==> src/rtl/updown_sweep_ctrl.sv <==
// rtl/updown_sweep_ctrl.sv - triangular lo->hi->lo sweep sequencer for an up/down count register
//
// Purpose: drives an internal up/down count register through a programmed number
//          of triangular sweeps (lo -> hi -> lo), or forever when cycles == 0.
// Optional feature macro: SWEEP_HOLD_EN (adds the hold input that pauses a sweep).
// Ports:
//   clk        rising-edge clock
//   rst        asynchronous reset, active-low
//   start      begin sweeping (IDLE only, ignored while cfg_err is set)
//   stop       abort to IDLE, overrides start and hold
//   hold       (SWEEP_HOLD_EN only) freeze count/state/sweep counter while busy
//   cfg_we     load cfg_lo/cfg_hi (IDLE only)
//   cfg_lo     lower bound
//   cfg_hi     upper bound
//   cycles     number of sweeps, sampled at start; 0 = forever
//   count      current count value
//   up_down    1 = counting up (UP or IDLE), 0 = counting down
//   busy       1 while in UP or DOWN
//   sweep_done one-cycle pulse when the last programmed sweep ends
//   cfg_err    sticky flag for a rejected bound load
module updown_sweep_ctrl #(
  parameter int                 WIDTH      = 8,
  parameter int                 SWEEP_W    = 8,
  parameter logic [WIDTH-1:0]   DEFAULT_LO = 0,
  parameter logic [WIDTH-1:0]   DEFAULT_HI = 255
) (
  input  logic               clk,
  input  logic               rst,
  input  logic               start,
  input  logic               stop,
`ifdef SWEEP_HOLD_EN
  input  logic               hold,
`endif
  input  logic               cfg_we,
  input  logic [WIDTH-1:0]   cfg_lo,
  input  logic [WIDTH-1:0]   cfg_hi,
  input  logic [SWEEP_W-1:0] cycles,
  output logic [WIDTH-1:0]   count,
  output logic               up_down,
  output logic               busy,
  output logic               sweep_done,
  output logic               cfg_err
);

  typedef enum logic [1:0] {IDLE, UP, DOWN} state_t;

  state_t             state_q, state_n;
  logic [WIDTH-1:0]   count_q, count_n;
  logic [WIDTH-1:0]   lo_q, lo_n;
  logic [WIDTH-1:0]   hi_q, hi_n;
  logic [SWEEP_W-1:0] cycles_q, cycles_n;
  logic [SWEEP_W-1:0] sweeps_q, sweeps_n;
  logic               up_down_q, up_down_n;
  logic               busy_q, busy_n;
  logic               done_q, done_n;
  logic               err_q, err_n;
  logic               paused;

`ifdef SWEEP_HOLD_EN
  assign paused = hold;
`else
  assign paused = 1'b0;
`endif

  always_comb begin
    state_n  = state_q;
    count_n  = count_q;
    lo_n     = lo_q;
    hi_n     = hi_q;
    cycles_n = cycles_q;
    sweeps_n = sweeps_q;
    err_n    = err_q;
    done_n   = 1'b0;

    case (state_q)
      IDLE: begin
        if (cfg_we) begin
          if (cfg_lo < cfg_hi) begin
            lo_n  = cfg_lo;
            hi_n  = cfg_hi;
            err_n = 1'b0;
          end else begin
            err_n = 1'b1;
          end
        end
        // Start uses the bounds and error flag as they stand this cycle.
        if (start && !err_q) begin
          state_n  = UP;
          count_n  = lo_q;
          sweeps_n = '0;
          cycles_n = cycles;
        end
      end
      UP: begin
        if (!paused) begin
          if (count_q < hi_q) begin
            count_n = count_q + 1'b1;
          end else begin
            count_n = count_q - 1'b1;
            state_n = DOWN;
          end
        end
      end
      DOWN: begin
        if (!paused) begin
          if (count_q > lo_q) begin
            count_n = count_q - 1'b1;
          end else if (cycles_q != '0 && sweeps_q + 1'b1 == cycles_q) begin
            state_n  = IDLE;
            count_n  = lo_q;
            sweeps_n = sweeps_q + 1'b1;
            done_n   = 1'b1;
          end else begin
            // lo is not repeated: the next sweep starts at lo+1.
            state_n = UP;
            count_n = lo_q + 1'b1;
            if (sweeps_q != {SWEEP_W{1'b1}}) begin
              sweeps_n = sweeps_q + 1'b1;
            end
          end
        end
      end
      default: state_n = IDLE;
    endcase

    // Stop freezes the count where it is; bound loads in IDLE still apply.
    if (stop) begin
      state_n  = IDLE;
      count_n  = count_q;
      sweeps_n = sweeps_q;
      cycles_n = cycles_q;
      done_n   = 1'b0;
    end

    busy_n    = (state_n != IDLE);
    up_down_n = (state_n != DOWN);
  end

  always_ff @(posedge clk or negedge rst) begin
    if (!rst) begin
      state_q   <= IDLE;
      count_q   <= '0;
      lo_q      <= DEFAULT_LO;
      hi_q      <= DEFAULT_HI;
      cycles_q  <= '0;
      sweeps_q  <= '0;
      up_down_q <= 1'b1;
      busy_q    <= 1'b0;
      done_q    <= 1'b0;
      err_q     <= 1'b0;
    end else begin
      state_q   <= state_n;
      count_q   <= count_n;
      lo_q      <= lo_n;
      hi_q      <= hi_n;
      cycles_q  <= cycles_n;
      sweeps_q  <= sweeps_n;
      up_down_q <= up_down_n;
      busy_q    <= busy_n;
      done_q    <= done_n;
      err_q     <= err_n;
    end
  end

  assign count      = count_q;
  assign up_down    = up_down_q;
  assign busy       = busy_q;
  assign sweep_done = done_q;
  assign cfg_err    = err_q;

endmodule

==> config.mk <==
export PLATFORM = asap7
export DESIGN_NAME = updown_sweep_ctrl
export DESIGN_NICKNAME = d
export VERILOG_FILES = /design/src/rtl/updown_sweep_ctrl.sv
export SDC_FILE = /design/constraint.sdc
export NUM_CORES = 1
export LEC_CHECK = 0
export BUFFER_PORTS_ARGS = -buffer_cell BUFx2_ASAP7_75t_R
export CORE_UTILIZATION = 60
export CORNER = BC
export DETAILED_ROUTE_END_ITERATION = 7
export PLACE_DENSITY_LB_ADDON = 0.25
export SKIP_CTS_REPAIR_TIMING = 1
export SLEW_MARGIN = 20
export SYNTH_ARGS = -nofsm -noshare
export SYNTH_HDL_FRONTEND = slang
export SYNTH_SLANG_ARGS = --single-unit
==> constraint.sdc <==
# times in ps, capacitances in fF
create_clock -name clk -period 400 [get_ports clk]
set_clock_uncertainty 10 [all_clocks]
set_input_delay 40 -clock clk [delete_from_list [all_inputs] [get_ports clk]]
set_output_delay 40 -clock clk [all_outputs]
set_load 1 [all_outputs]
==> asap7_excerpts/config.mk <==
# Some lines of asap7/config.mk
# A value set with ?= is a default, which the design's own settings replace.
export DONT_USE_CELLS          = *x1p*_ASAP7* *xp*_ASAP7*
export DONT_USE_CELLS          += SDF* ICG*
export IO_PLACER_H             ?= M4
export IO_PLACER_V             ?= M5
export MIN_ROUTING_LAYER       ?= M2
export MIN_CLK_ROUTING_LAYER   ?= M4
export MAX_ROUTING_LAYER       ?= M7
==> asap7_excerpts/tech.lef <==
# Some lines of asap7/lef/asap7_tech_1x_201209.lef
LAYER M1
  TYPE ROUTING ;
  DIRECTION VERTICAL ;
  PITCH 0.036 ;
  WIDTH 0.018 ;
END M1
LAYER M2
  TYPE ROUTING ;
  DIRECTION HORIZONTAL ;
  WIDTH 0.018 ;
  PITCH 0.045 0.036 ;
END M2
LAYER M3
  TYPE ROUTING ;
  DIRECTION VERTICAL ;
  PITCH 0.036 ;
  WIDTH 0.018 ;
END M3
LAYER M4
  TYPE ROUTING ;
  DIRECTION HORIZONTAL ;
  PITCH 0.048 ;
  WIDTH 0.024 ;
END M4
LAYER M5
  TYPE ROUTING ;
  DIRECTION VERTICAL ;
  PITCH 0.048 ;
  WIDTH 0.024 ;
END M5
LAYER M6
  TYPE ROUTING ;
  DIRECTION HORIZONTAL ;
  PITCH 0.064 ;
  WIDTH 0.032 ;
END M6
LAYER M7
  TYPE ROUTING ;
  DIRECTION VERTICAL ;
  PITCH 0.064 ;
  WIDTH 0.032 ;
  TYPE ROUTING ;
  DIRECTION VERTICAL ;
END M7
# Some lines of asap7/lef/asap7sc7p5t_28_R_1x_220121a.lef
SITE asap7sc7p5t
  CLASS CORE ;
  SIZE 0.054 BY 0.270 ;
END asap7sc7p5t
==> asap7_excerpts/setRC.tcl <==
# Some lines of asap7/setRC.tcl
# Resistance in kohm and capacitance in fF, per um of wire. Final timing uses extracted values instead.
set_layer_rc -layer M2 -resistance 4.62311E-02 -capacitance 1.84542E-01
set_layer_rc -layer M3 -resistance 3.63251E-02 -capacitance 1.53955E-01
set_layer_rc -layer M4 -resistance 2.03083E-02 -capacitance 1.89434E-01
set_layer_rc -layer M5 -resistance 1.93005E-02 -capacitance 1.71593E-01
set_layer_rc -layer M6 -resistance 1.18619E-02 -capacitance 1.76146E-01
set_layer_rc -layer M7 -resistance 1.25311E-02 -capacitance 1.47030E-01
set_wire_rc -signal -resistance 3.23151E-02 -capacitance 1.73323E-01
set_wire_rc -clock -resistance 5.13971E-02 -capacitance 1.44549E-01
==> asap7_excerpts/cells.lib <==
/* Excerpt of the cell library that the flow read, with its values unchanged. Cells: for some kinds
   of gate, the type with the most instances after synthesis of the first run. It also covers part
   of the worst setup path after synthesis of the first run. Delay tables are given for some arcs of
   that path, cut to the rows and columns near its slews and loads. Of an arc's conditions, only
   those that set its delay on the path are kept. The other tables are samples, cut to their first
   index points. Units and nominal conditions, the same in each file, are given once. Everything
   else is left out. */
/* asap7/lib/NLDM/asap7sc7p5t_AO_RVT_FF_nldm_211120.lib.gz */
library (asap7sc7p5t_AO_RVT_FF_nldm_211120) {
  delay_model : table_lookup;
  capacitive_load_unit (1,ff);
  leakage_power_unit : "1pW";
  time_unit : "1ps";
  voltage_unit : "1V";
  nom_temperature : 0;
  nom_voltage : 0.77;
  operating_conditions (PVT_0P77V_0C) {
    process : 1;
    temperature : 0;
    voltage : 0.77;
  }
  lu_table_template (delay_template_7x7_x1) {
    variable_1 : input_net_transition;
    variable_2 : total_output_net_capacitance;
  }
  cell (AO21x1_ASAP7_75t_R) {
    area : 0.08748;
    leakage_power () {
      value : 82.0151;
    }
    pin (Y) {
      direction : output;
      function : "(A1 * A2) + (B)";
      max_capacitance : 46.08;
    }
    pin (A1) {
      direction : input;
      capacitance : 0.620008;
    }
    pin (A2) {
      direction : input;
      capacitance : 0.634173;
    }
    pin (B) {
      direction : input;
      capacitance : 0.634463;
    }
  }
  cell (AOI221x1_ASAP7_75t_R) {
    area : 0.20412;
    pin (Y) {
      direction : output;
      function : "(!A1 * !B1 * !C) + (!A1 * !B2 * !C) + (!A2 * !B1 * !C) + (!A2 * !B2 * !C)";
      max_capacitance : 46.08;
      timing () {
        related_pin : "C";
        timing_sense : negative_unate;
        timing_type : combinational;
        when : "(A1 * !A2 * B1 * !B2)";
        cell_rise (delay_template_7x7_x1) {
          index_1 ("5, 10, 20");
          index_2 ("0.72, 1.44");
          values ( \
            "9.08972, 11.8567", \
            "10.4051, 13.2235", \
            "12.9565, 16.1391" \
          );
        }
      }
    }
    pin (A1) {
      direction : input;
      capacitance : 0.975663;
    }
    pin (A2) {
      direction : input;
      capacitance : 0.929709;
    }
    pin (B1) {
      direction : input;
      capacitance : 0.978058;
    }
    pin (B2) {
      direction : input;
      capacitance : 0.937198;
    }
    pin (C) {
      direction : input;
      capacitance : 0.953341;
    }
  }
}
/* asap7/lib/NLDM/asap7sc7p5t_INVBUF_RVT_FF_nldm_220122.lib.gz */
library (asap7sc7p5t_INVBUF_RVT_FF_nldm_211120) {
  lu_table_template (delay_template_7x7_x1) {
    variable_1 : input_net_transition;
    variable_2 : total_output_net_capacitance;
  }
  cell (BUFx6f_ASAP7_75t_R) {
    area : 0.1458;
    pin (Y) {
      direction : output;
      function : "A";
      max_capacitance : 184.32;
      timing () {
        related_pin : "A";
        timing_sense : positive_unate;
        timing_type : combinational;
        cell_fall (delay_template_7x7_x1) {
          index_1 ("5, 10, 20");
          index_2 ("2.88, 5.76, 11.52");
          values ( \
            "11.6621, 13.293, 16.0337", \
            "13.3651, 14.9841, 17.745", \
            "16.4406, 18.0847, 20.795" \
          );
        }
      }
    }
    pin (A) {
      direction : input;
      capacitance : 1.33316;
    }
  }
  cell (INVx1_ASAP7_75t_R) {
    area : 0.04374;
    leakage_power () {
      value : 32.6162;
    }
    pin (Y) {
      direction : output;
      function : "!A";
      max_capacitance : 46.08;
    }
    pin (A) {
      direction : input;
      capacitance : 0.683716;
    }
  }
}
/* asap7/lib/NLDM/asap7sc7p5t_OA_RVT_FF_nldm_211120.lib.gz */
library (asap7sc7p5t_OA_RVT_FF_nldm_211120) {
  lu_table_template (delay_template_7x7_x1) {
    variable_1 : input_net_transition;
    variable_2 : total_output_net_capacitance;
  }
  power_lut_template (power_template_7x7_x1) {
    variable_1 : input_transition_time;
    variable_2 : total_output_net_capacitance;
  }
  cell (OA211x2_ASAP7_75t_R) {
    area : 0.11664;
    pin (Y) {
      direction : output;
      function : "(A1 * B * C) + (A2 * B * C)";
      max_capacitance : 92.16;
      timing () {
        related_pin : "A1";
        timing_sense : positive_unate;
        timing_type : combinational;
        cell_fall (delay_template_7x7_x1) {
          index_1 ("10, 20");
          index_2 ("1.44, 2.88, 5.76");
          values ( \
            "23.382, 26.1797, 30.7215", \
            "25.5373, 28.3181, 32.8476" \
          );
        }
      }
      timing () {
        related_pin : "A2";
        timing_sense : positive_unate;
        timing_type : combinational;
        cell_fall (delay_template_7x7_x1) {
          index_1 ("5, 10, 20");
          index_2 ("1.44, 2.88, 5.76");
          values ( \
            "22.2619, 25.0591, 29.6048", \
            "23.5575, 26.3436, 30.8953", \
            "26.6167, 29.4031, 33.9049" \
          );
        }
      }
      timing () {
        related_pin : "C";
        timing_sense : positive_unate;
        timing_type : combinational;
        when : "(A1 * A2 * B)";
        cell_fall (delay_template_7x7_x1) {
          index_1 ("10, 20, 40");
          index_2 ("1.44, 2.88");
          values ( \
            "28.6706, 31.5883", \
            "31.9513, 34.8739", \
            "39.046, 41.9706" \
          );
        }
      }
    }
    pin (A1) {
      direction : input;
      capacitance : 0.541166;
    }
    pin (A2) {
      direction : input;
      capacitance : 0.570419;
    }
    pin (B) {
      direction : input;
      capacitance : 0.437017;
    }
    pin (C) {
      direction : input;
      capacitance : 0.447261;
    }
  }
  cell (OA21x2_ASAP7_75t_R) {
    area : 0.10206;
    leakage_power () {
      value : 118.393;
    }
    pin (Y) {
      direction : output;
      function : "(A1 * B) + (A2 * B)";
      max_capacitance : 92.16;
      internal_power () {
        related_pin : "B";
        when : "(!A1 * A2)";
        rise_power (power_template_7x7_x1) {
          index_1 ("5, 10, 20");
          index_2 ("1.44, 2.88, 5.76");
          values ( \
            "0.2211, 0.231332, 0.242734", \
            "0.215092, 0.224645, 0.236653", \
            "0.210249, 0.217085, 0.221296" \
          );
        }
      }
    }
    pin (A1) {
      direction : input;
      capacitance : 0.618357;
    }
    pin (A2) {
      direction : input;
      capacitance : 0.64849;
    }
    pin (B) {
      direction : input;
      capacitance : 0.636321;
    }
  }
}
/* asap7/lib/NLDM/asap7sc7p5t_SIMPLE_RVT_FF_nldm_211120.lib.gz */
library (asap7sc7p5t_SIMPLE_RVT_FF_nldm_250407) {
  lu_table_template (delay_template_7x7) {
    variable_1 : input_net_transition;
    variable_2 : total_output_net_capacitance;
  }
  cell (NAND2x1_ASAP7_75t_R) {
    area : 0.08748;
    cell_leakage_power : 73.0228;
    leakage_power () {
      value : 73.0228;
    }
    pin (Y) {
      direction : output;
      function : "(!A) + (!B)";
      max_capacitance : 46.08;
    }
    pin (A) {
      direction : input;
      capacitance : 1.07898;
    }
    pin (B) {
      direction : input;
      capacitance : 1.08055;
    }
  }
  cell (OR3x1_ASAP7_75t_R) {
    area : 0.08748;
    pin (Y) {
      direction : output;
      function : "(A) + (B) + (C)";
      max_capacitance : 46.08;
      timing () {
        related_pin : "A";
        timing_sense : positive_unate;
        timing_type : combinational;
        cell_fall (delay_template_7x7) {
          index_1 ("5, 10, 20, 40");
          index_2 ("0.72, 1.44, 2.88, 5.76");
          values ( \
            "17.9991, 20.5635, 24.8166, 32.2026", \
            "19.2306, 21.7854, 26.045, 33.4353", \
            "22.079, 24.6317, 28.8915, 36.2849", \
            "26.5332, 29.1725, 33.542, 41.0852" \
          );
        }
      }
    }
    pin (A) {
      direction : input;
      capacitance : 0.653695;
    }
    pin (B) {
      direction : input;
      capacitance : 0.613187;
    }
    pin (C) {
      direction : input;
      capacitance : 0.646268;
    }
  }
}
/* asap7/lib/NLDM/asap7sc7p5t_SEQ_RVT_FF_nldm_220123.lib */
library (asap7sc7p5t_SEQ_RVT_FF_nldm_220123) {
  lu_table_template (delay_template_7x7) {
    variable_1 : input_net_transition;
    variable_2 : total_output_net_capacitance;
  }
  power_lut_template (passive_power_template_7x1) {
    variable_1 : input_transition_time;
  }
  cell (DFFASRHQNx1_ASAP7_75t_R) {
    area : 0.37908;
    leakage_power () {
      value : 190.671;
    }
    pin (QN) {
      direction : output;
      function : "IQN";
      max_capacitance : 46.08;
      timing () {
        related_pin : "CLK";
        timing_sense : non_unate;
        timing_type : rising_edge;
        cell_fall (delay_template_7x7) {
          index_1 ("5, 10");
          index_2 ("0.72, 1.44");
          values ( \
            "36.5224, 40.4407", \
            "38.0546, 41.9779" \
          );
        }
      }
    }
    pin (CLK) {
      direction : input;
      capacitance : 0.503152;
      internal_power () {
        when : "(!D * !RESETN * !SETN * !QN)";
        rise_power (passive_power_template_7x1) {
          index_1 ("5, 10");
          values ( \
            "0.3345, 0.32966" \
          );
        }
      }
    }
    pin (D) {
      direction : input;
      capacitance : 0.623429;
    }
    pin (RESETN) {
      direction : input;
      capacitance : 0.802909;
    }
    pin (SETN) {
      direction : input;
      capacitance : 1.16446;
    }
    ff (IQN,IQNN) {
      clear : "!SETN";
      clocked_on : "CLK";
      next_state : "!D";
      preset : "!RESETN";
    }
  }
}
Word-level counts from Yosys, hierarchy flattened. Index checks and enable logic that the tools add are counted. W data, S select, Z words.

Add/subtract/negate cells: 4. Magnitude comparators: 3. Eq/ne operators: 8. Multiplexer cells: 21. Bitwise gates (word level): 1. Reduce and logical (&&, ||, !) cells: 13.

Operators with widths (count): $mux W8 (8); $add A8 B1 Y8 const B (3); $pmux W8 S3 (1); $lt A8 B8 Y1 (2); $pmux W8 S2 (1); $reduce_and A3 Y1 (3); $eq A8 B8 Y1 (1); $gt A8 B8 Y1 (1); $mux W2 (4); $ne A8 B8 Y1 const B (1); $reduce_bool A8 Y1 (1); $sub A8 B1 Y8 const B (1); $mux W1 (6); $ne A2 B2 Y1 const B (3); $pmux W2 S3 (1); $reduce_and A5 Y1 (1); $reduce_bool A2 Y1 (2); $ne A3 B3 Y1 const B (1); $reduce_bool A3 Y1 (1); $eq A2 B1 Y1 const B (1); $eq A2 B2 Y1 const B (1); $logic_and A1 B1 Y1 (2); $logic_not A2 Y1 (1); $reduce_and A2 Y1 (1); other kinds (2) (2).

Flip-flop bits (word level): 46. Input port bits: 29. Output and inout port bits: 12. Word-level logic and storage cells: 60.

Logic depth before layout (Yosys ltp). Gate-level depths: netlist of the first run.

Word-level depth: 8. Depth in mapped cells: 11. Depth with buffers taken out: 8.

Worst setup path before layout of the first run. No wires, ideal clock.

Path kind: register to register. Start: register sweeps_q[1]. End: register count_q[6], in the netlist count[6]. Setup time: 15.4 ps. Data arrival time: 273.2 ps. Data required time: 374.6 ps. Slack: 101.4 ps. Cell stages (with the launch flop): 11. Path buffers: 2. Period minus slack after synthesis: 298.6 ps. Path through: DFFASRHQNx1 BUFx6f OR5x1 OR5x1 OA211x2 OR3x1 OA211x2 BUFx6f AO21x1 OA211x2 AOI221x1.

Cells in the longest elaborated chain, start to end: 6.

Ends and longest elaborated chain: start, declared (line 52) `logic [SWEEP_W-1:0] sweeps_q, sweeps_n;`; start signal, assigned (line 157) `sweeps_q <= sweeps_n;`; $add A8 B1 Y8 (line 108) `end else if (cycles_q != '0 && sweeps_q + 1'b1 == cycles_q) begin`; $eq A8 B8 Y1 (line 108); $logic_and A1 B1 Y1 (line 108); $mux W8 (line 108); $mux W8 (line 106) `if (count_q > lo_q) begin`; $pmux W8 S3 (line 75) `case (state_q)`; end signal, assigned (line 153) `count_q <= count_n;`; end, declared (line 48) `logic [WIDTH-1:0] count_q, count_n;`.

Every way passes these cells. A chain may end at the register's enable or synchronous reset.

Worst setup path in the final report of the first run.
Start: register count_q[3], in the netlist count[3]. End: register sweeps_q[4].

Cells in the longest elaborated chain, start to end: 3.

Ends and longest elaborated chain (line): $gt A8 B8 Y1 (106); $ne A2 B2 Y1 (no source line); $reduce_and A5 Y1 (no source line).

Every way passes these cells.

Cells and area after synthesis of the first run, for the excerpt's cell types.
Cells by type: INVx1 (count 54, area of all instances 2.362 um^2); DFFASRHQNx1 (count 46, area of all instances 17.438 um^2); OA21x2 (count 35, area of all instances 3.572 um^2); NAND2x1 (count 31, area of all instances 2.712 um^2); AO21x1 (count 30, area of all instances 2.624 um^2); OR3x1 (count 25, area of all instances 2.187 um^2); OA211x2 (count 10, area of all instances 1.166 um^2); AOI221x1 (count 4, area of all instances 0.816 um^2); BUFx6f (count 2, area of all instances 0.292 um^2); types not in the excerpt (29) (count 187, area of all instances 21.972 um^2); all cells (count 424, area of all instances 55.142 um^2).

Cell delays on the worst setup path before layout of the first run. No wires, ideal clock.

Path kind: register to register. Launch clock arrival: 0.0 ps.

Arcs: DFFASRHQNx1 (pins CLK->QN, edge in and out rise->fall, input slew 0.0 ps, fanout 1, load 1.33 fF, cell delay 38.3 ps); BUFx6f (pins A->Y, edge in and out fall->fall, input slew 18.3 ps, fanout 10, load 8.37 fF, cell delay 18.8 ps); OR5x1 (pins D->Y, edge in and out fall->fall, input slew 10.8 ps, fanout 5, load 3.33 fF, cell delay 41.7 ps); OR5x1 (pins D->Y, edge in and out fall->fall, input slew 25.0 ps, fanout 1, load 0.44 fF, cell delay 33.1 ps); OA211x2 (pins C->Y, edge in and out fall->fall, input slew 10.0 ps, fanout 2, load 1.17 fF, cell delay 28.1 ps); OR3x1 (pins A->Y, edge in and out fall->fall, input slew 10.6 ps, fanout 4, load 2.27 fF, cell delay 24.4 ps); OA211x2 (pins A1->Y, edge in and out fall->fall, input slew 16.1 ps, fanout 1, load 1.33 fF, cell delay 24.5 ps); BUFx6f (pins A->Y, edge in and out fall->fall, input slew 11.0 ps, fanout 5, load 5.24 fF, cell delay 15.0 ps); AO21x1 (pins A1->Y, edge in and out fall->fall, input slew 7.9 ps, fanout 2, load 1.22 fF, cell delay 16.6 ps); OA211x2 (pins A2->Y, edge in and out fall->fall, input slew 10.0 ps, fanout 1, load 0.95 fF, cell delay 22.6 ps); AOI221x1 (pins C->Y, edge in and out fall->rise, input slew 10.0 ps, fanout 1, load 0.62 fF, cell delay 10.0 ps).

Data arrival time: 273.2 ps. Data required time: 374.6 ps. Slack: 101.4 ps.

==> results of run 1 <==
==> sequential cells by signal, indices dropped and copies added (netlist names) <==
signal      cells
lo_q            8
sweeps_q        8
hi_q            8
busy            1
count           8
up_down         1
sweep_done      1
cfg_err         1
cycles_q        8
state_q         2
==> cell usage in the layout, fill, tap and decap left out, types with 5 or more instances in the layout <==
cell and n:
OA21x2 35, OR2x2 8, AND3x1 17, OR4x1 5, AO22x1 9, NOR2x1 17, TIEHIx1 46, OAI21x1 7
NAND2x1 31, AND4x1 5, INVx1 54, BUFx2 50, XNOR2x2 21, OR3x1 25, AO21x1 30, AO32x1 6
OA22x2 5, OA211x2 10, XOR2x2 6, AND2x2 13, OAI22x1 5, AOI22x1 6, OR5x1 5, AOI21x1 9
DFFASRHQNx1 46
==> worst paths after layout <==
| kind | startpoint | to | cells past startpoint |
|---|---|---|---|
| setup / recovery | count[3]$_DFFE_PN0P_ | sweeps_q[4]$_DFFE_PN0P_ | 8 |
| hold / removal | cycles[1] | cycles_q[1]$_DFFE_PN0P_ | 3 |
| setup reg to reg | count[3]$_DFFE_PN0P_ | sweeps_q[4]$_DFFE_PN0P_ | 8 |
| hold reg to reg | hi_q[4]$_DFFE_PN1P_ | hi_q[4]$_DFFE_PN1P_ | 1 |
| max in group asynchronous | rst | up_down$_DFF_PN1_ | 1 |
| min in group asynchronous | rst | lo_q[7]$_DFFE_PN0P_ | 1 |
==> worst max-delay path, cell delays in order (launching register included) <==
cell         delay [ps]
DFFASRHQNx1          77
INVx1                32
AO22x1               27
AO32x1               26
OAI22x1              19
AO21x1               33
AO32x1               50
NAND2x1              31
OAI22x1              18
==> where the power goes <==
part,switching [mW],internal [mW]
clock network,0.0576,0.0338
logic,0.382,0.420
registers,0.124,0.263
==> per-layer routing <==
layer	global-route usage (%)	routed length (microns)
M2	24.14	407
M3	17.78	477
M4	2.705	127
M5	1.478	16
M6	0	0
M7	0	0
==> cell families after synthesis <==
kind of cell,Yosys count
buffers and inverters,81
and+or+nand+nor,130
other,1
AOI/OAI and AO/OA,137
adders and majority gates,1
DFF,46
xor gates and xnor gates,28
==> metrics by stage <==
step | util, % | std cells
4_1_cts | 67.15 | 561
2_1_floorplan | - | 469
3_3_place_gp | 66.36 | 553
3_5_place_dp | 66.36 | 553
5_1_grt | 67.47 | 565
6_report | 67.47 | 565
==> layout make-up <==
cell class,instances,area (sq um),area share [%]
tie cells,46,2.012,3.301
clock inverters,1,0.1021,0.1675
repair buffers,45,3.295,5.407
well taps,70,2.041,3.349
multi-input cells,296,33.08,54.28
flip-flops and latches,46,17.44,28.61
inverters,54,2.362,3.876
clock buffers,7,0.6124,1.005
==> key figures, run 1 <==
Status
  – Status: finished clean

Floorplanning
  – Die Area: ~130 sq um
  – Initial core utilization: 61.05%
  – Die Wd: between 10 and 15 microns
  – Core box area: 90.32 sq um
  – Die extent in y: ~12 microns
  – Core Rows: 35
  – I/O pin count: 41

Synth
  – Count leader, synth: INVx1
  – YS warnings: 1
  – Synth unique cells: 38
  – XOR/XNOR share of the synthesized area: 8.170%
  – Compound-Gate Fraction of Synth Area: 29.98%
  – Yosys reg bits: 46
  – FFs w/ async S/R, synth: between 90% and 100%
  – Synthesized-area fraction occupied by adder cells: 0.2380%
  – Synth Flop Type: DFFASRHQNx1
  – Post-synthesis area per instance: 0.1301 sq um
  – Top-area cell type share of the netlist area: 31.62%
  – Simple-gate share of the synthesized area: 21.60%
  – Mapped Area: 55.14 sq um
  – Sequential fraction of the synthesis area: 31.62%
  – Largest family of logic cells by synthesized area: compound AO/OA/AOI/OAI gates
  – Synth Instances: ~420
  – Post-synth top area cell: DFFASRHQNx1
  – Commonest cells post-synth: INVx1 (54), DFFASRHQNx1 (46), OA21x2 (35), NAND2x1 (31), AO21x1 (30)
  – Largest cells by area after synthesis: DFFASRHQNx1 (32%), OA21x2 (6.5%), XNOR2x2 (6.1%)

Global route
  – GRT Util Overall: about a tenth
  – First-pass GRT wire length: roughly 1.7 mm
  – Largest net degree at the start of global routing: 47
  – Vias in the first global route: 3582
  – Overflow after GRT: 0

Timing
  – Final min period: roughly 340 ps
  – Hold Vio Cnt, Final: 0
  – Period utilization: 84.99%
  – RSZ-0062 raised after global routing: false
  – Max Fclk: 2941 MHz
  – Final Max Slew Viols: 0
  – Setup-violating endpoint count in the final report: 0
  – Max_slew headroom: 47.82%
  – Setup TNS: 0 ps
  – Slew @ Worst Pin: 167.0 ps
  – Final setup margin: 60.03 ps
  – Worst hold slack: 4.728 ps

Clock tree
  – Clk Latency, worst-skew pair: 43 ps
  – H-tree depth: 2
  – CTS root buf: BUFx2
  – Total CTS buffers: 5
  – Maximum root-to-sink buffer count: 2
  – Clock-pin slew on the worst setup and hold paths: 34 ps
  – CTS tree: done
  – Total clock sinks: 46

Drt
  – Via density: approximately 7.3
  – Initial drt markers: 97
  – Residual DRC: 0
  – Per-cell routed wire length: 1.821 microns
  – WL final: 1.029 mm
  – Drt pass-1 iters: 4
  – Final ANT Viol Nets: 0
  – Via count: 4115

Final layout
  – Fraction of layout cells with a size suffix above 1: 32.32%
  – Final Cell Area: roughly 60 sq um
  – Final #Nets: 523
  – Layout fillers: 516
  – Area delta synth->final: 10.52%
  – Antenna cell count: 0

Placed design
  – Placed cell area: 59.94 sq um
  – Post-DP HPWL: between 800 and 900 microns
  – I/O Buffers: 40
  – Final RePlAce weighted congestion: approximately 0.57
  – Pre-CTS setup slack: 68.38 ps

Power
  – Leakage: roughly 32 nW
  – Pwr/cell area: 21020 mW/mm^2
  – Maximum VDD drop: 5.598 mV
  – Total power: 1.281 mW

Hold path
  – Hold Path Class: in2reg

Setup path
  – Setup slack, reg-to-reg: about 60 ps
  – Required @ worst endpoint: about 420 ps
  – Crit end category: register
  – CP startpoint kind: register
  – Crit Path Max Fanout: 11
  – Crit path kind: reg2reg
  – Worst Path Arrival: 358 ps

Run
  – MaxCap Viol Count: 0
No activity file was read; power rests on OpenSTA's default activity.
==> run 2, diff against run 1 <==
Settings changed: CORE_UTILIZATION 60 to 54.
Clock period 400 ps to 280 ps, I/O delays scaled along.
==> key figures, run 2 (synthesis results as in run 1) <==
Timing
  – Period utilization: 104.7%
  – Final Max Slew Viols: 0
  – Setup TNS: -33.05 ps
  – Max_slew headroom: 64.46%
  – Final min period: about 290 ps
  – Setup-violating endpoint count in the final report: 4
  – Hold Vio Cnt, Final: 0
  – RSZ-0062 raised after global routing: true
  – Slew @ Worst Pin: between 100 and 150 ps
  – Worst hold slack: 1.445 ps
  – Max Fclk: 3410 MHz
  – Final setup margin: -13.25 ps

Floorplanning
  – Die Wd: 12.11 microns
  – Initial core utilization: 54.96%
  – Die Area: roughly 150 sq um
  – Core box area: approximately 100 sq um
  – I/O pin count: 41
  – Core Rows: 37
  – Die extent in y: approximately 12 microns

Setup path
  – Crit path kind: reg2reg
  – Worst Path Arrival: 313 ps
  – Crit end category: register
  – Required @ worst endpoint: 299 ps
  – Crit Path Max Fanout: 5
  – CP startpoint kind: register

Drt
  – Drt pass-1 iters: 4
  – Via count: 4452
  – Residual DRC: 0
  – Via density: 6.935
  – Initial drt markers: 140
  – Per-cell routed wire length: 1.840 microns
  – Final ANT Viol Nets: 0
  – WL final: 1.181 mm

Power
  – Sw Share: a little over two fifths
  – Pwr/cell area: 29530 mW/mm^2
  – Clock power frac: 6.6%
  – Maximum VDD drop: 11.29 mV
  – P_sw: 0.8603 mW
  – Total power: 1.990 mW
  – Internal power: between 1 and 1.5 mW
  – Reg power frac: 24.4%
  – Logic pwr share: around 69%
  – Leakage: 37.75 nW

Clock tree
  – Total clock sinks: 46
  – Clk Latency, worst-skew pair: about 46 ps
  – Total CTS buffers: 5
  – Maximum root-to-sink buffer count: 2
  – CTS tree: done
  – CTS root buf: BUFx2
  – H-tree depth: 2
  – Clock-pin slew on the worst setup and hold paths: 39 ps

Global route
  – First-pass GRT wire length: 1.858 mm
  – GRT Util Overall: slightly below 10%
  – Vias in the first global route: about 3900
  – Largest net degree at the start of global routing: 34
  – Overflow after GRT: 0

Final layout
  – Antenna cell count: 0
  – Area of the multi-input gates: 33.14 sq um
  – Final #Nets: between 500 and 600
  – Area delta synth->final: 22.18%
  – Fraction of layout cells with a size suffix above 1: 41.37%
  – Layout Utilization: around 67%
  – Cell Count, Final, Fillers Out: 642
  – Commonest non-fill, non-tap cell in the layout: BUFx2
  – Final Cell Area: between 60 and 70 sq um
  – Register area: 17.44 sq um
  – Most frequent cells in the layout: BUFx2 (76), INVx1 (53), DFFASRHQNx1 (46), TIEHIx1 (46), BUFx3 (46)
  – Layout fillers: 550

Placed design
  – Final RePlAce weighted congestion: around 0.60
  – Post-DP HPWL: about 940 microns
  – Dpl cells: 599
  – Placed cell area: 63.86 sq um
  – I/O Buffers: 40
  – Pre-CTS setup slack: -7.413 ps

Run
  – MaxCap Viol Count: 0

Status
  – Violated checks: setup timing
  – Status: finished with violations

Hold path
  – Hold Path Class: in2reg
==> run 2: cell type report <==
class | instances | area share, %
sequential | 46 | 25.88
timing repair buffer | 118 | 13.87
multi-input combinational | 296 | 49.19
inverter | 54 | 3.527
tap | 74 | 3.203
clock buffer | 5 | 0.5410
tie | 46 | 2.986
clock inverter | 3 | 0.8007
==> run 2: path summary, 6_finish.rpt <==
kind,startpoint,endpoint,slack (ps),cells past startpoint
worst min-delay path,cycles[2],cycles_q[2]$_DFFE_PN0P_,1,4
max in group asynchronous,rst,lo_q[7]$_DFFE_PN0P_,195,4
worst min register to register,hi_q[6]$_DFFE_PN1P_,hi_q[6]$_DFFE_PN1P_,33,1
min in group asynchronous,rst,cycles_q[2]$_DFFE_PN0P_,4,3
worst max-delay path,sweeps_q[3]$_DFFE_PN0P_,count[6]$_DFFE_PN0P_,-13,8
worst max register to register,sweeps_q[3]$_DFFE_PN0P_,count[6]$_DFFE_PN0P_,-13,8
==> run 2: power by group through the flow <==
stage	Combinational [mW]	Clock [mW]	Sequential, mW
floorplan	1.14	0	0.460
global placement	1.34	0	0.490
detailed placement	1.35	0	0.491
CTS	1.35	0.133	0.484
global route	1.43	0.140	0.493
finish	1.37	0.131	0.486
==> run 2: worst max-delay path, stage by stage, from the launching register on <==
cell         delay (ps)
DFFASRHQNx1          48
OR5x1                43
OR5x1                33
OA211x2              29
OR3x1                27
OA211x2              33
AO21x1               20
OA211x2              23
AOI221x1             12
==> run 2: layer usage <==
| metal | vias up | routed length (microns) | global-route usage, % |
|---|---|---|---|
| M2 | 2390 | 453 | 23.68 |
| M6 | 0 | 1 | 0 |
| M4 | 27 | 141 | 3.269 |
| M7 | - | 0 | 0 |
| M5 | 2 | 29 | 2.012 |
| M3 | 314 | 556 | 18.35 |
| M1 | 1719 | - | - |
==> run 3, diff against run 2 <==
Settings changed: HOLD_SLACK_MARGIN set to 15.0.
==> key figures, run 3 (synthesis results as in run 1) <==
Setup path
  – CP max-delay cell: DFFASRHQNx1
  – Cell family with most CP delay: compound AO/OA/AOI/OAI gates
  – CP startpoint kind: register
  – Crit Path Max Fanout: 5
  – Crit path kind: reg2reg
  – Crit path largest cell delay: 48 ps
  – Most common cell on crit path: OA211x2
  – Sequence of cells on the critical path: OR5x1 > OR5x1 > OA211x2 > OR3x1 > OA211x2 > AO21x1 > OA211x2 > AOI221x1
  – Crit end category: register
  – Worst path bufs/invs: 0
  – Required @ worst endpoint: 299 ps
  – Worst Path Arrival: 312 ps

Placed design
  – Final RePlAce weighted congestion: 0.6047
  – I/O Buffers: 40
  – Pre-CTS setup slack: -7.413 ps
  – Placed cell area: 63.86 sq um
  – Dpl cells: 599
  – Post-DP HPWL: just over 900 microns

Clock tree
  – Clock-pin slew on the worst setup and hold paths: 35 ps
  – H-tree depth: 2
  – Total clock sinks: 46
  – Maximum root-to-sink buffer count: 2
  – CTS root buf: BUFx2
  – Total CTS buffers: 5
  – Clk Latency, worst-skew pair: 45 ps
  – CTS tree: done

Status
  – Status: finished with violations
  – Violated checks: setup timing

Timing
  – Final min period: 293.0 ps
  – Period utilization: 104.6%
  – Worst hold slack: 16.66 ps
  – Setup TNS: -31.87 ps
  – Final Max Slew Viols: 0
  – Max Fclk: 3413 MHz
  – Slew @ Worst Pin: roughly 85 ps
  – Final setup margin: -12.99 ps
  – Hold Vio Cnt, Final: 0
  – RSZ-0062 raised after global routing: true
  – Max_slew headroom: 73.47%
  – Setup-violating endpoint count in the final report: 4

Power
  – Internal power: 1.148 mW
  – Reg power frac: 24.0%
  – Sw Share: 43.09%
  – Total power: 2.017 mW
  – Logic pwr share: 69.5%
  – P_sw: 0.8692 mW
  – Maximum VDD drop: 11.32 mV
  – Leakage: 39.48 nW
  – Pwr/cell area: between 20000 and 30000 mW/mm^2
  – Clock power frac: under 10%

Floorplanning
  – Initial core utilization: 54.96%
  – Die Area: roughly 150 sq um
  – Core Rows: 37
  – I/O pin count: 41
  – Die extent in y: 12.11 microns
  – Die Wd: 12.11 microns
  – Core box area: ~100 sq um

Final layout
  – Commonest non-fill, non-tap cell in the layout: BUFx2
  – Register area: around 17 sq um
  – Layout Utilization: between 60 and 70%
  – Final Cell Area: 70.14 sq um
  – Fraction of layout cells with a size suffix above 1: 45.05%
  – Antenna cell count: 0
  – Area of the multi-input gates: 33.14 sq um
  – Layout fillers: approximately 530
  – Cell Count, Final, Fillers Out: between 600 and 700
  – Final #Nets: 634
  – Most frequent cells in the layout: BUFx2 (114), INVx1 (53), DFFASRHQNx1 (46), TIEHIx1 (46), BUFx3 (46)
  – Area delta synth->final: 27.21%

Drt
  – Initial drt markers: 126
  – Per-cell routed wire length: approximately 1.8 microns
  – M2 WL: 463 microns
  – DR WL M3: 601 microns
  – Final ANT Viol Nets: 0
  – WL final: 1.253 mm
  – M4 WL post-DR: 157 microns
  – Via count: between 4000 and 5000
  – Drt pass-1 iters: 4
  – Residual DRC: 0
  – Via density: 6.879

Run
  – MaxCap Viol Count: 0

Global route
  – Vias in the first global route: 3935
  – Largest net degree at the start of global routing: 34
  – Overflow after GRT: 0
  – First-pass GRT wire length: approximately 1.9 mm
  – GRT Util Overall: 9.642%

Hold path
  – Hold Path Class: in2reg
==> run 3: per-layer routing <==
metal	up-vias	part of all wire [%]	GRT usage, %
M1	1795	-	-
M2	2495	37	23.68
M3	361	48	18.35
M4	27	13	3.269
M5	0	2.5	2.012
M6	0	0	0
M7	-	0	0
==> run 3: power by group through the flow <==
stage | registers (mW) | logic (mW) | clock network [mW]
finish | 0.485 | 1.40 | 0.131
global route | 0.493 | 1.45 | 0.140
CTS | 0.484 | 1.35 | 0.133
detailed placement | 0.491 | 1.35 | 0
global placement | 0.490 | 1.34 | 0
floorplan | 0.460 | 1.14 | 0
==> run 3: path summary, 6_finish.rpt <==
check | startpoint | end | slack (ps) | depth (start not counted)
setup / recovery | sweeps_q[3]$_DFFE_PN0P_ | count[6]$_DFFE_PN0P_ | -13 | 8
hold / removal | cfg_hi[7] | hi_q[7]$_DFFE_PN1P_ | 17 | 4
setup reg to reg | sweeps_q[3]$_DFFE_PN0P_ | count[6]$_DFFE_PN0P_ | -13 | 8
hold reg to reg | hi_q[6]$_DFFE_PN1P_ | hi_q[6]$_DFFE_PN1P_ | 33 | 1
max in group asynchronous | rst | up_down$_DFF_PN1_ | 181 | 6
min in group asynchronous | rst | state_q[1]$_DFF_PN0_ | 27 | 6
==> run 3: area by class of cell <==
type,count,share of cell area (%)
timing repair buffer,156,17.27
multi-input combinational,296,47.25
inverter,54,3.388
tie,46,2.868
clock buffer,5,0.5196
clock inverter,3,0.7691
sequential,46,24.86
tap,74,3.076
==> run 3: worst register-to-register path, stage by stage (launching register included) <==
cell and delay (ps):
DFFASRHQNx1 48, OR5x1 43, OR5x1 34, OA211x2 29, OR3x1 27, OA211x2 33, AO21x1 20, OA211x2 23
AOI221x1 12
